[src/rtl/main_control_pkg.sv]
//==============================================================================
// main_control_pkg : opcodes, FSM state codes and ALUOp encodings shared by
//                    main_control and AluControl.  Rev 1.0
//==============================================================================
`default_nettype none

package main_control_pkg;

  localparam logic [6:0] c_op_load   = 7'b0000011;
  localparam logic [6:0] c_op_store  = 7'b0100011;
  localparam logic [6:0] c_op_rtype  = 7'b0110011;
  localparam logic [6:0] c_op_itype  = 7'b0010011;
  localparam logic [6:0] c_op_branch = 7'b1100011;
  localparam logic [6:0] c_op_jal    = 7'b1101111;

  typedef logic [3:0] state_t;

  localparam state_t c_st_fetch    = 4'd0;
  localparam state_t c_st_decode   = 4'd1;
  localparam state_t c_st_memadr   = 4'd2;
  localparam state_t c_st_memread  = 4'd3;
  localparam state_t c_st_memwb    = 4'd4;
  localparam state_t c_st_memwrite = 4'd5;
  localparam state_t c_st_execr    = 4'd6;
  localparam state_t c_st_execi    = 4'd7;
  localparam state_t c_st_aluwb    = 4'd8;
  localparam state_t c_st_beq      = 4'd9;
  localparam state_t c_st_jal      = 4'd10;
  localparam state_t c_st_illegal  = 4'd11;

  typedef enum logic [1:0] {
    c_aluop_add  = 2'b00,
    c_aluop_sub  = 2'b01,
    c_aluop_func = 2'b10
  } alu_op_e;

  typedef struct packed {
    logic       pc_update;
    logic       branch;
    logic       ir_write;
    logic       reg_write;
    logic       mem_write;
    logic       adr_src;
    logic       illegal;
    logic [1:0] result_src;
    logic [1:0] alu_src_a;
    logic [1:0] alu_src_b;
    logic [1:0] alu_op;
  } ctrl_t;

  function automatic logic is_mem_op(input logic [6:0] op);
    return (op == c_op_load) || (op == c_op_store);
  endfunction

endpackage : main_control_pkg

`default_nettype wire

[src/rtl/main_control_decode.sv]
//==============================================================================
// main_control_decode : Moore output decode of the FSM state; zero only feeds
//                       the branch term of PCWrite.  Rev 1.0
//==============================================================================
`default_nettype none

module main_control_decode
  import main_control_pkg::*;
(
  input  logic [3:0] state,
  input  logic       zero,
  output logic       pc_write,
  output logic       ir_write,
  output logic       reg_write,
  output logic       mem_write,
  output logic       adr_src,
  output logic       illegal,
  output logic [1:0] result_src,
  output logic [1:0] alu_src_a,
  output logic [1:0] alu_src_b,
  output logic [1:0] alu_op
);

  ctrl_t ctrl;

  always_comb begin
    ctrl = '0;
    case (state)
      c_st_fetch: begin
        ctrl.ir_write   = 1'b1;
        ctrl.alu_src_b  = 2'b10;
        ctrl.result_src = 2'b10;
        ctrl.pc_update  = 1'b1;
      end
      c_st_decode: begin
        ctrl.alu_src_a = 2'b01;
        ctrl.alu_src_b = 2'b01;
      end
      c_st_memadr: begin
        ctrl.alu_src_a = 2'b10;
        ctrl.alu_src_b = 2'b01;
      end
      c_st_memread: ctrl.adr_src = 1'b1;
      c_st_memwb: begin
        ctrl.result_src = 2'b01;
        ctrl.reg_write  = 1'b1;
      end
      c_st_memwrite: begin
        ctrl.adr_src   = 1'b1;
        ctrl.mem_write = 1'b1;
      end
      c_st_execr: begin
        ctrl.alu_src_a = 2'b10;
        ctrl.alu_op    = c_aluop_func;
      end
      c_st_execi: begin
        ctrl.alu_src_a = 2'b10;
        ctrl.alu_src_b = 2'b01;
        ctrl.alu_op    = c_aluop_func;
      end
      c_st_aluwb: ctrl.reg_write = 1'b1;
      c_st_beq: begin
        ctrl.alu_src_a = 2'b10;
        ctrl.alu_op    = c_aluop_sub;
        ctrl.branch    = 1'b1;
      end
      c_st_jal: begin
        ctrl.alu_src_a = 2'b01;
        ctrl.alu_src_b = 2'b10;
        ctrl.pc_update = 1'b1;
      end
      c_st_illegal: ctrl.illegal = 1'b1;
      default: ctrl = '0;
    endcase
  end

  // zero reaches PCWrite combinationally so a branch resolves in the BEQ cycle
  assign pc_write   = ctrl.pc_update | (ctrl.branch & zero);
  assign ir_write   = ctrl.ir_write;
  assign reg_write  = ctrl.reg_write;
  assign mem_write  = ctrl.mem_write;
  assign adr_src    = ctrl.adr_src;
  assign illegal    = ctrl.illegal;
  assign result_src = ctrl.result_src;
  assign alu_src_a  = ctrl.alu_src_a;
  assign alu_src_b  = ctrl.alu_src_b;
  assign alu_op     = ctrl.alu_op;

endmodule : main_control_decode

`default_nettype wire

[src/rtl/main_control.sv]
//==============================================================================
// main_control : multi-cycle RV32 main control FSM with configurable memory
//                wait states.  Rev 1.0
//==============================================================================
`default_nettype none

module main_control
  import main_control_pkg::*;
#(
  parameter int MEM_WAIT = 0
) (
  input  logic       clk,
  input  logic       rst_n,
  input  logic [6:0] opcode,
  input  logic       zero,
  output logic [1:0] ALUOp_out,
  output logic       PCWrite,
  output logic       IRWrite,
  output logic       RegWrite,
  output logic       MemWrite,
  output logic       AdrSrc,
  output logic       illegal,
  output logic [1:0] ResultSrc,
  output logic [1:0] ALUSrcA,
  output logic [1:0] ALUSrcB,
  output logic [3:0] state_out
);

  localparam logic [2:0] c_wait_last = (MEM_WAIT > 7) ? 3'd7 :
                                       (MEM_WAIT < 0) ? 3'd0 : 3'(MEM_WAIT);

  state_t     state_q, state_d;
  logic [2:0] wait_q, wait_d;

  logic dec_pc_write, dec_ir_write, dec_reg_write, dec_mem_write, dec_illegal;

  always_comb begin
    state_d = state_q;
    case (state_q)
      c_st_fetch:  state_d = c_st_decode;
      c_st_decode: begin
        if (is_mem_op(opcode))          state_d = c_st_memadr;
        else if (opcode == c_op_rtype)  state_d = c_st_execr;
        else if (opcode == c_op_itype)  state_d = c_st_execi;
        else if (opcode == c_op_branch) state_d = c_st_beq;
        else if (opcode == c_op_jal)    state_d = c_st_jal;
        else                            state_d = c_st_illegal;
      end
      c_st_memadr: begin
        if (opcode == c_op_load)       state_d = c_st_memread;
        else if (opcode == c_op_store) state_d = c_st_memwrite;
        else                           state_d = c_st_illegal;
      end
      c_st_memread:  if (wait_q == c_wait_last) state_d = c_st_memwb;
      c_st_memwrite: if (wait_q == c_wait_last) state_d = c_st_fetch;
      c_st_execr, c_st_execi, c_st_jal: state_d = c_st_aluwb;
      c_st_memwb, c_st_aluwb, c_st_beq, c_st_illegal: state_d = c_st_fetch;
      default: state_d = c_st_fetch;
    endcase
  end

  // Counter restarts on every state change, so each memory state starts at 0
  always_comb begin
    wait_d = 3'd0;
    if ((state_d == state_q) &&
        ((state_q == c_st_memread) || (state_q == c_st_memwrite))) begin
      wait_d = wait_q + 3'd1;
    end
  end

  always_ff @(posedge clk or negedge rst_n) begin
    if (!rst_n) begin
      state_q <= c_st_fetch;
      wait_q  <= 3'd0;
    end else begin
      state_q <= state_d;
      wait_q  <= wait_d;
    end
  end

  main_control_decode u_decode (
    .state      (state_q),
    .zero       (zero),
    .pc_write   (dec_pc_write),
    .ir_write   (dec_ir_write),
    .reg_write  (dec_reg_write),
    .mem_write  (dec_mem_write),
    .adr_src    (AdrSrc),
    .illegal    (dec_illegal),
    .result_src (ResultSrc),
    .alu_src_a  (ALUSrcA),
    .alu_src_b  (ALUSrcB),
    .alu_op     (ALUOp_out)
  );

  // Strobes are masked during reset because FETCH itself would raise IRWrite/PCWrite
  assign PCWrite   = dec_pc_write  & rst_n;
  assign IRWrite   = dec_ir_write  & rst_n;
  assign RegWrite  = dec_reg_write & rst_n;
  assign MemWrite  = dec_mem_write & rst_n;
  assign illegal   = dec_illegal   & rst_n;
  assign state_out = state_q;

endmodule : main_control

`default_nettype wire

[config.mk]
export PLATFORM = ihp-sg13g2
export DESIGN_NAME = main_control
export DESIGN_NICKNAME = d
export VERILOG_FILES = /design/src/rtl/main_control_pkg.sv /design/src/rtl/main_control_decode.sv /design/src/rtl/main_control.sv
export SDC_FILE = /design/constraint.sdc
export NUM_CORES = 1
export LEC_CHECK = 0
export BUFFER_PORTS_ARGS = -buffer_cell sg13g2_buf_2
export CAP_MARGIN = 20
export CORE_AREA = 35 35 98 101
export CTS_BUF_LIST = sg13g2_buf_2 sg13g2_buf_4 sg13g2_buf_8
export CTS_CLUSTER_SIZE = 7
export DETAILED_ROUTE_END_ITERATION = 7
export DIE_AREA = 0 0 133 136
export RECOVER_POWER = 100
export SLEW_MARGIN = 0
export SYNTH_ARGS = -nofsm -noshare
export SYNTH_HDL_FRONTEND = slang
export SYNTH_HIERARCHICAL = 1
export SYNTH_SLANG_ARGS = --single-unit
[constraint.sdc]
create_clock -name clk -period 0.9 [get_ports clk]
set_input_delay 0.18 -clock clk [delete_from_list [all_inputs] [get_ports clk]]
set_output_delay 0.18 -clock clk [all_outputs]
set_load 0.03 [all_outputs]
=== Word level (Yosys, flattened, before mapping) ===
Cells that the tools add are included.

* Flip-flop bits (word level): 7
* Bits of input ports: 10
* Logic and storage cells: 63

* Add/subtract/negate cells: 1
* Eq/ne operators: 18
* Mux-type cells: 22
* Bitwise gates (word level): 7
* Reductions and logical operators: 13

{| class="wikitable"
|+ Operators by type and width
! cell !! count
|-
| $mux 4 || 7
|-
| $pmux 4 s6 || 1
|-
| $eq 4x3->1 const B || 4
|-
| $eq 4x4->1 const B || 4
|-
| $pmux 2 s2 || 4
|-
| $eq 7x6->1 const B || 2
|-
| $eq 7x7->1 const B || 2
|-
| $reduce_or 2->1 || 5
|-
| $eq 4x2->1 const B || 2
|-
| $mux 1 || 8
|-
| $eq 7x2->1 const B || 1
|-
| $eq 7x5->1 const B || 1
|-
| $and 1x1->1 || 6
|-
| $reduce_or 3->1 || 2
|-
| $eq 4x1->1 const B || 1
|-
| $eq 4x4->1 || 1
|-
| $logic_not 4->1 || 1
|-
| $reduce_or 4->1 || 1
|-
| $add 3x1->3 const B || 1
|-
| $logic_not 3->1 || 1
|-
| $mux 3 || 1
|-
| $logic_or 1x1->1 || 2
|-
| $mux 2 || 1
|-
| $logic_and 1x1->1 || 1
|-
| $or 1x1->1 || 1
|}

=== Logic depth before layout (Yosys ltp) ===
Gate-level depths: netlist of the first run.

* Depth after elaboration: 10
* Gate-level depth with buffers: 5
* Depth with buffers taken out: 5

=== Modules after synthesis ===
The synthesis of the first run kept the hierarchy.

{| class="wikitable"
|+ By module, submodules not included
! module !! times used !! cells an instance !! area an instance (um^2) !! sequential area each (um^2)
|-
| main_control || 1 || 82 || 1054.1 || 342.9
|-
| main_control_decode || 1 || 36 || 430.0 || 0.0
|}

=== Worst setup path after synthesis of the first run ===
OpenSTA, ideal clock, no wires.

* Path type: reg-to-output
* Start point: reg state_q[3] (netlist: state_out[3])
* End point: out ALUSrcB[1]
* Arrival: 0.994 ns
* Path slack: -0.274 ns
* Cell stages (with the launch flop): 4
* Buffers on the path: 1
* Path through: dfrbpq_1 > buf_2 > nor2_1 > nor4_1

* Word-level cells in the longest chain between the ends: 3

{| class="wikitable"
|+ RTL lines
! item !! line !! text
|-
| start, declared || main_control.sv:32 || <nowiki>state_t state_q, state_d;</nowiki>
|-
| start signal, assigned || main_control.sv:73 || <nowiki>state_q <= c_st_fetch;</nowiki>
|-
| start signal, assigned || main_control.sv:76 || <nowiki>state_q <= state_d;</nowiki>
|-
| $eq 4x1->1, or another cell as far along || main_control_decode.sv:28 || <nowiki>case (state)</nowiki>
|-
| $reduce_or 3->1 (no line) or $reduce_or 2->1 (tied branches) || - ||
|-
| $pmux 2 s2 * || main_control_decode.sv:28 ||
|-
| end, declared || main_control.sv:25 || <nowiki>output logic [1:0] ALUSrcB,</nowiki>
|}

Every way passes the cells marked *; elsewhere a longest branch is shown, timed or not.

=== Final worst setup path of the first run ===
* Start point: reg state_q[3] (netlist: state_out[3])
* End point: out MemWrite

* Word-level cells in the longest chain between the ends: 3

{| class="wikitable"
|+ RTL lines
! item !! line !! text
|-
| $eq 4x3->1 || main_control_decode.sv:28 ||
|-
| $mux 1 || main_control_decode.sv:28 ||
|-
| via dec_mem_write || main_control.sv:35 || <nowiki>logic dec_pc_write, dec_ir_write, dec_reg_write, dec_mem_write, dec_illegal;</nowiki>
|-
| $and 1x1->1 || main_control.sv:100 || <nowiki>assign MemWrite = dec_mem_write & rst_n;</nowiki>
|-
| end, declared || main_control.sv:20 || <nowiki>output logic MemWrite,</nowiki>
|}

The timed path passes the listed nets, and every way through them passes these cells.

==> results of run 1 <==
[logic make-up after synthesis]
| family | Yosys count | synth area share [%] |
|---|---|---|
| muxes | 1 | 1.22 |
| AOI/OAI and AO/OA | 19 | 12.6 |
| and+or+nand+nor | 75 | 47.3 |
| xor gates and xnor gates | 4 | 3.91 |
| buffers and inverters | 12 | 11.9 |
| DFF | 7 | 23.1 |
[worst max-delay path by stage]
stage / to / slack (ns) / startpoint / cells after the start
floorplan: wait_q[1]$_DFF_PN0_ / -0.05 / state_out[0]$_DFF_PN0_ / 5
global placement: wait_q[1]$_DFF_PN0_ / -0.16 / opcode[2] / 6
detailed placement: wait_q[2]$_DFF_PN0_ / -0.21 / opcode[2] / 6
CTS: ALUSrcB[0] / -0.18 / state_out[0]$_DFF_PN0_ / 5
global route: MemWrite / -0.28 / state_out[3]$_DFF_PN0_ / 6
finish: MemWrite / -0.22 / state_out[3]$_DFF_PN0_ / 6
[cells in the final DEF (no fill, tap or decap), types with 6 or more instances in the layout]
cell type / count
buf_2: 29
buf_1: 42
nor3_1: 6
nand2b_1: 6
nor2_1: 10
o21ai_1: 10
nand2_1: 8
buf_8: 19
[area by class of cell]
type	instances	area (um2)	area share [%]
Clock inverter	1	5.44	0.213
Timing Repair Buffer	91	1080	42.2
Sequential cell	7	350	13.7
Inverter	5	34.5	1.35
Clock buffer	3	27.2	1.06
Multi-Input combinational cell	99	1060	41.5
[report_power, final]
group | switching, mW | internal, mW | total (mW)
combinational | 1.36 | 1.52 | 2.88
sequential | 0.0768 | 0.580 | 0.657
clock | 0.0814 | 0.0693 | 0.151
total | 1.51 | 2.17 | 3.69
[flip-flops by register name, indices dropped and copies added, names as in the netlist]
register,count
state_out,4
wait_q,3
[metal layers]
| metal | vias up | part of all wire (%) | global-route usage [%] |
|---|---|---|---|
| Metal2 | 519 | 62 | 9.18 |
| Metal4 | 0 | 4.6 | 0.152 |
| Metal1 | 589 | - | - |
| Metal3 | 50 | 33 | 4.28 |
| Metal5 | - | 0 | 0 |
[repair_timing]
item | 4_1_cts | 5_1_grt
pin swaps | 11 | 12
hold buffers | 0 | 0
setup buffers | 7 | 5
setup endpoints to repair | 19 | 23
gates resized for setup | 37 | 28
endpoints found under the hold margin | 0 | 0
[critical path, stage by stage, from the launching register on]
cell	delay (ns)
dfrbpq_2	0.21
buf_8	0.09
buf_8	0.07
nand2b_1	0.12
nor2_1	0.08
and2_1	0.12
buf_8	0.09
==> impl_metrics.ini, run 1 <==
[yosys]
ys_top_cells_by_count = nor2_1, nor3_1, o21ai_1
yosysTopAreaCellShare_pct = 23.1
synth_cells = 118
yosysMostFrequentCell = nor2_1
synthesis.yosys.warnings = 4
synth_area_leader_cell = dfrbpq_1
syn_nets = 128
synth.cell_area_mm2 = 0.00148
ys_seq_area_share_pct = 23.1
synth_area_leaders = dfrbpq_1, nor2_1, nor3_1, o21ai_1, and2_1
synth.distinct_cells = 33
synth.avg_cell_area_um2 = 12.6
ys.flop_type = dfrbpq_1
synth_seq_cells = 7

[critical_path]
rrSetupSlack_ns = -0.20
worst-path-max-fanout = 8
worstSetupStartpointType = register
arrival_ns = 0.94
crit_required_ns = 0.72
reg2reg_depth = 6
crit_type = register to output port
crit_path_end_kind = output port
worstReg2RegStart = state_out[1]$_DFF_PN0_
timing.rr.end = wait_q[2]$_DFF_PN0_

[die]
nWellTaps = 0
start_util_pct = 39.0
die_x_um = 133
num_rows = 16
die_h_um = 136
io_pins = 28
fp.dieArea_mm2 = 0.0181
core-area_mm2 = 0.00380

[worst_hold_path]
hold_path_class = primary input to async pin

[sta]
setup_ws_ns = -0.221
finClkSkew_ns = 0.00331
drv_fanout = 0
tightest_slew_ns = 0.209
relSlewSlack_pct = 91.7
period_needed_ns = 1.12
drv_slew = 0
period_share_pct = 125
holdWs_ns = 0.299
rsz0062_at_grt = true
setup_tns_ns = -2.83
final_hold_viol_count = 0
fmax_mhz = 892
setup_violations = 19

[global_route]
antenna_found_initial = 0
grt_pass1_vias = 1097
grt_first_pass_wirelength_um = 6700
grt_usage_pct = 3.25
overflow = 0
grt_max_degree = 9

[layout]
fill_cells = 206
layout-drive-gt1-share_pct = 38.8
instances_no_fill = 206
final_core_util_pct = 67.2
syn2layout_area_growth_pct = 72.2
insertedDiodeCount = 0
final_nets = 217
fin_area_mm2 = 0.00256

[power]
p_total_mw = 3.69
power.density_mw_per_mm2 = 1440
leakage_nw = 100
irDropWorstVdd_uv = 7110

[route]
drt_first_pass_iters = 4
wl_per_cell_um = 23.8
viasPerCell = 5.62
wl_metal3_um = 1620
num_vias = 1158
route.detailed.drc = 0
dr.first_iter.drc_count = 91
wl_metal4_um = 225
ant_nets = 0
routed_wl_um = 4900
drt-metal2-wl_um = 3060

[place]
post-place-ws_ns = -0.208
portBuffers = 27
dpl_cell_area_mm2 = 0.00203
hpwlAfterDp_um = 3540
place.gp.congestion = 0.459
place_inst = 190

[run_status]
outcome = finished, violations left
failed_checks = setup timing

[clock_network]
cts_made_buffers = 3
htreeDepth = 1
root_buffer = buf_2
clkTransAtPathRegs_ns = 0.05
cts_tree = built
clock_tree.buffer_depth = 2
clk_latency_ns = 0.16
cts_num_sinks = 7

[flow_run]
drv_cap = 0
No activity file was read; power rests on OpenSTA's default activity.
==> run 2: changes to the inputs <==
- clock period: 0.9 -> 1 ns (I/O delays scaled with it)
==> run 2 against run 1 <==
The run still ends with setup timing unresolved. Worst hold slack better by 0.044 ns. Critical path type unchanged. Global-route usage grew 0.11 points. Via count fell by 6.6%.
==> impl_metrics.ini, run 2 (same netlist as run 1, synthesis figures left out) <==
[route]
drt_first_pass_iters = 4
num_vias = 1082
routed_wl_um = 4660
viasPerCell = 5.66
wl_per_cell_um = 24.4
ant_nets = 0
dr.first_iter.drc_count = 64
route.detailed.drc = 0

[die]
core-area_mm2 = 0.00380
die_x_um = 133
num_rows = 16
start_util_pct = 39.0
io_pins = 28
nWellTaps = 0
fp.dieArea_mm2 = 0.0181
die_h_um = 136

[layout]
largest_reg_flops = 4
final_common_cell = buf_1
final_nets = 202
syn2layout_area_growth_pct = 58.8
layout-drive-gt1-share_pct = 33.0
final_core_util_pct = 62.0
insertedDiodeCount = 0
final_cell_mix = buf_1, buf_2, buf_8

[sta]
setup_violations = 17
relSlewSlack_pct = 91.6
tightest_slew_ns = 0.212
final_hold_viol_count = 0
finClkSkew_ns = 0.000348
fmax_mhz = 875
period_share_pct = 114
setup_ws_ns = -0.143
period_needed_ns = 1.14
rsz0062_at_grt = true
drv_slew = 0
drv_fanout = 0
setup_tns_ns = -1.48

[power]
leakage_nw = 111
irDropWorstVdd_uv = 7790
power.density_mw_per_mm2 = 1310
p_total_mw = 3.08

[clock_network]
cts_hold_buf = 0
cts_made_buffers = 3
cts_tree = built
cts_num_sinks = 7
clkTransAtPathRegs_ns = 0.05
clk_latency_ns = 0.16
htreeDepth = 1
clock_tree.buffer_depth = 2
root_buffer = buf_2

[critical_path]
arrival_ns = 0.94
slowest_delay_ns = 0.20
crit_path_end_kind = output port
critPathCapture = PCWrite
worst-path-max-fanout = 7
worstSetupStartpointType = register
cp-startpoint = state_out[0]$_DFF_PN0_
reg2reg_depth = 7
worstReg2RegStart = state_out[1]$_DFF_PN0_
timing.rr.end = wait_q[2]$_DFF_PN0_
rrSetupSlack_ns = -0.14
crit_type = register to output port
crit_path_top_delay_cell = dfrbpq_2
crit_required_ns = 0.80
critPathMostFrequentCell = buf_8
path_cells = buf_8 -> nand2b_1 -> and3_1 -> nor3_2 -> and2_1 -> buf_8

[worst_hold_path]
hold-path-cell-count = 4
hold_path_class = primary input to register
hold_start = opcode[5]

[run_status]
outcome = finished, violations left
failed_checks = setup timing

[place]
hpwlAfterDp_um = 3610
place.gp.congestion = 0.461
portBuffers = 27
post-place-ws_ns = -0.107

[global_route]
antenna_found_initial = 0
grt_max_degree = 9
overflow = 0
grt_usage_pct = 3.36
grt_pass1_vias = 1120
grt_first_pass_wirelength_um = 7060

[flow_run]
drv_cap = 0
[run 2: worst min-delay path by stage]
stage                             end  slack, ns
2_1_floorplan     wait_q[0]$_DFF_PN0_       0.29
3_3_place_gp      wait_q[2]$_DFF_PN0_       0.35
3_5_place_dp      wait_q[2]$_DFF_PN0_       0.35
4_1_cts        state_out[2]$_DFF_PN0_       0.34
5_1_grt        state_out[2]$_DFF_PN0_       0.36
6_report       state_out[2]$_DFF_PN0_       0.34
[run 2: worst max-delay path, delay by kind of cell (launching register included)]
kind | cells | cell delay, ns
buffers and inverters | 2 | 0.17
flip-flops | 1 | 0.20
AND/OR/NAND/NOR | 4 | 0.41
[run 2: routing by layer]
layer   wire, um  global-route usage, %  vias to the layer above
Metal5         0                      0                        -
Metal2      2970                   9.74                      503
Metal1         -                      -                      557
Metal4       143                      0                        0
Metal3      1550                   4.36                       22
[run 2: power by group]
part / switching, mW / internal [mW] / total [mW]
Clock: 0.0731 / 0.0624 / 0.136
Sequential: 0.0534 / 0.518 / 0.572
Combinational: 1.18 / 1.20 / 2.38
[run 2: final cells by class]
cell class	count	area [um2]
Clock buffer	3	27.2
Clock inverter	1	5.44
Inverter	5	29.0
Multi-Input combinational cell	99	1030
Fill cell	207	1450
Sequential cell	7	348
Timing Repair Buffer	76	916
[run 2: stage by stage]
stage	std cells	area, um2	hold WS (ns)
CTS	188	2210	0.343
finish	191	2360	0.344
detailed placement	174	1960	0.355
global placement	174	1960	0.348
global route	191	2360	0.361
floorplan	118	1500	0.286
[run 2: what timing repair did]
| item | 4_1_cts | 5_1_grt |
|---|---|---|
| pin swaps | 6 | 11 |
| endpoints found under the hold margin | 0 | 0 |
| cloned | 0 | 0 |
| resized for setup | 19 | 21 |
| setup buffers | 10 | 3 |
| setup endpoints to repair | 15 | 21 |
==> run 3: changes to the inputs <==
- PLACE_DENSITY: unset -> 0.63
==> run 3 against run 2 <==
The flow still finishes with violations (setup timing). Critical path depth unchanged. Flip-flop and latch count unchanged. Non-clock buffer count down 5. Sequential share of layout area up 0.68 points. Via count down 5.2%. Die area unchanged. Setup slack worse by 0.027 ns. Core utilization down 2.4 points. Register-to-register slack better by 0.07 ns. Critical endpoint unchanged.
==> impl_metrics.ini, run 3 (same netlist as run 1, synthesis figures left out) <==
[route]
wl_metal4_um = 111
wl_per_cell_um = 24.1
route.detailed.drc = 0
wl_metal3_um = 1760
ant_nets = 0
dr.first_iter.drc_count = 52
drt-metal2-wl_um = 2620
viasPerCell = 5.52
routed_wl_um = 4490
num_vias = 1026
drt_first_pass_iters = 4

[critical_path]
crit_type = register to output port
crit_path_end_kind = output port
worst-path-max-fanout = 4
arrival_ns = 0.97
crit_required_ns = 0.80
worstSetupStartpointType = register

[run_status]
outcome = finished, violations left
failed_checks = setup timing

[layout]
fill_cells = 218
insertedDiodeCount = 0
final_core_util_pct = 59.5
final_cell_mix = buf_2, buf_1, buf_8
final_nets = 197
largest_reg_flops = 4
syn2layout_area_growth_pct = 52.6
layout-drive-gt1-share_pct = 34.9

[clock_network]
clkTransAtPathRegs_ns = 0.04
cts_tree = built
cts_hold_buf = 0
cts_made_buffers = 3
cts_num_sinks = 7
root_buffer = buf_2
clock_tree.buffer_depth = 2
htreeDepth = 1
clk_latency_ns = 0.15

[sta]
setup_ws_ns = -0.170
setup_violations = 17
tightest_slew_ns = 0.244
final_hold_viol_count = 0
finClkSkew_ns = 0.00173
relSlewSlack_pct = 90.3
rsz0062_at_grt = true
drv_slew = 0
period_share_pct = 117
fmax_mhz = 855
period_needed_ns = 1.17
holdWs_ns = 0.271
drv_fanout = 0

[global_route]
grt_max_degree = 9
antenna_found_initial = 0
overflow = 0
grt_usage_pct = 3.13
grt_pass1_vias = 990
grt_first_pass_wirelength_um = 6470

[die]
num_rows = 16
io_pins = 28
fp.dieArea_mm2 = 0.0181
die_x_um = 133
die_h_um = 136
nWellTaps = 0
core-area_mm2 = 0.00380
start_util_pct = 39.0

[worst_hold_path]
hold_path_class = primary input to async pin

[place]
portBuffers = 27
place.gp.congestion = 0.508
hpwlAfterDp_um = 3420

[power]
leakage_nw = 114
power.density_mw_per_mm2 = 1260
irDropWorstVdd_uv = 9510
p_total_mw = 2.86

[flow_run]
drv_cap = 0
run 3: cell type report:
| type | instances | area [um2] | area share [%] |
|---|---|---|---|
| clock buffer | 3 | 27.2 | 1.20 |
| clock inverter | 1 | 5.44 | 0.240 |
| inverter | 5 | 30.8 | 1.36 |
| multi-input combinational | 99 | 1020 | 45.2 |
| sequential | 7 | 350 | 15.5 |
| timing repair buffer | 71 | 827 | 36.5 |
run 3: power by group:
group | internal (mW) | switching (mW)
Combinational | 1.04 | 1.13
Sequential | 0.522 | 0.0524
Clock | 0.0621 | 0.0618
run 3: path summary, 6_finish.rpt:
path	start	endpoint	slack, ns	depth (start not counted)
hold reg to reg	wait_q[2]$_DFF_PN0_	wait_q[2]$_DFF_PN0_	0.38	2
max in group asynchronous	rst_n	state_out[1]$_DFF_PN0_	0.49	2
hold / removal	rst_n	state_out[3]$_DFF_PN0_	0.27	1
setup / recovery	state_out[1]$_DFF_PN0_	PCWrite	-0.17	6
min in group clk	wait_q[2]$_DFF_PN0_	wait_q[2]$_DFF_PN0_	0.38	2
setup reg to reg	state_out[1]$_DFF_PN0_	wait_q[2]$_DFF_PN0_	-0.07	6
run 3: through the flow:
step	std cells	cell area (um2)	setup WS (ns)	setup TNS (ns)
5_1_grt	186	2260	-0.245	-2.08
6_report	186	2260	-0.170	-1.24
2_1_floorplan	118	1500	0.000728	0
3_3_place_gp	172	1940	-0.0641	-0.246
4_1_cts	186	2180	-0.104	-1.05
3_5_place_dp	172	1940	-0.123	-0.481
run 3: critical path, cell delays in order, from the launching register on:
cell      delay [ns]
dfrbpq_2        0.20
buf_2           0.09
nand3b_1        0.13
and3_1          0.12
nor3_2          0.08
and2_1          0.12
buf_8           0.08
run 3: layer usage:
| metal | part of all wire (%) | GRT usage, % | up-vias |
|---|---|---|---|
| Metal5 | 0 | 0 | - |
| Metal2 | 58 | 8.27 | 456 |
| Metal4 | 2.5 | 0 | 0 |
| Metal1 | - | - | 547 |
| Metal3 | 39 | 4.67 | 23 |
run 3: repair_timing:
item | CTS | global route
setup buffers | 10 | 0
pin swaps | 6 | 6
endpoints found under the setup margin | 17 | 19
resized for setup | 19 | 18
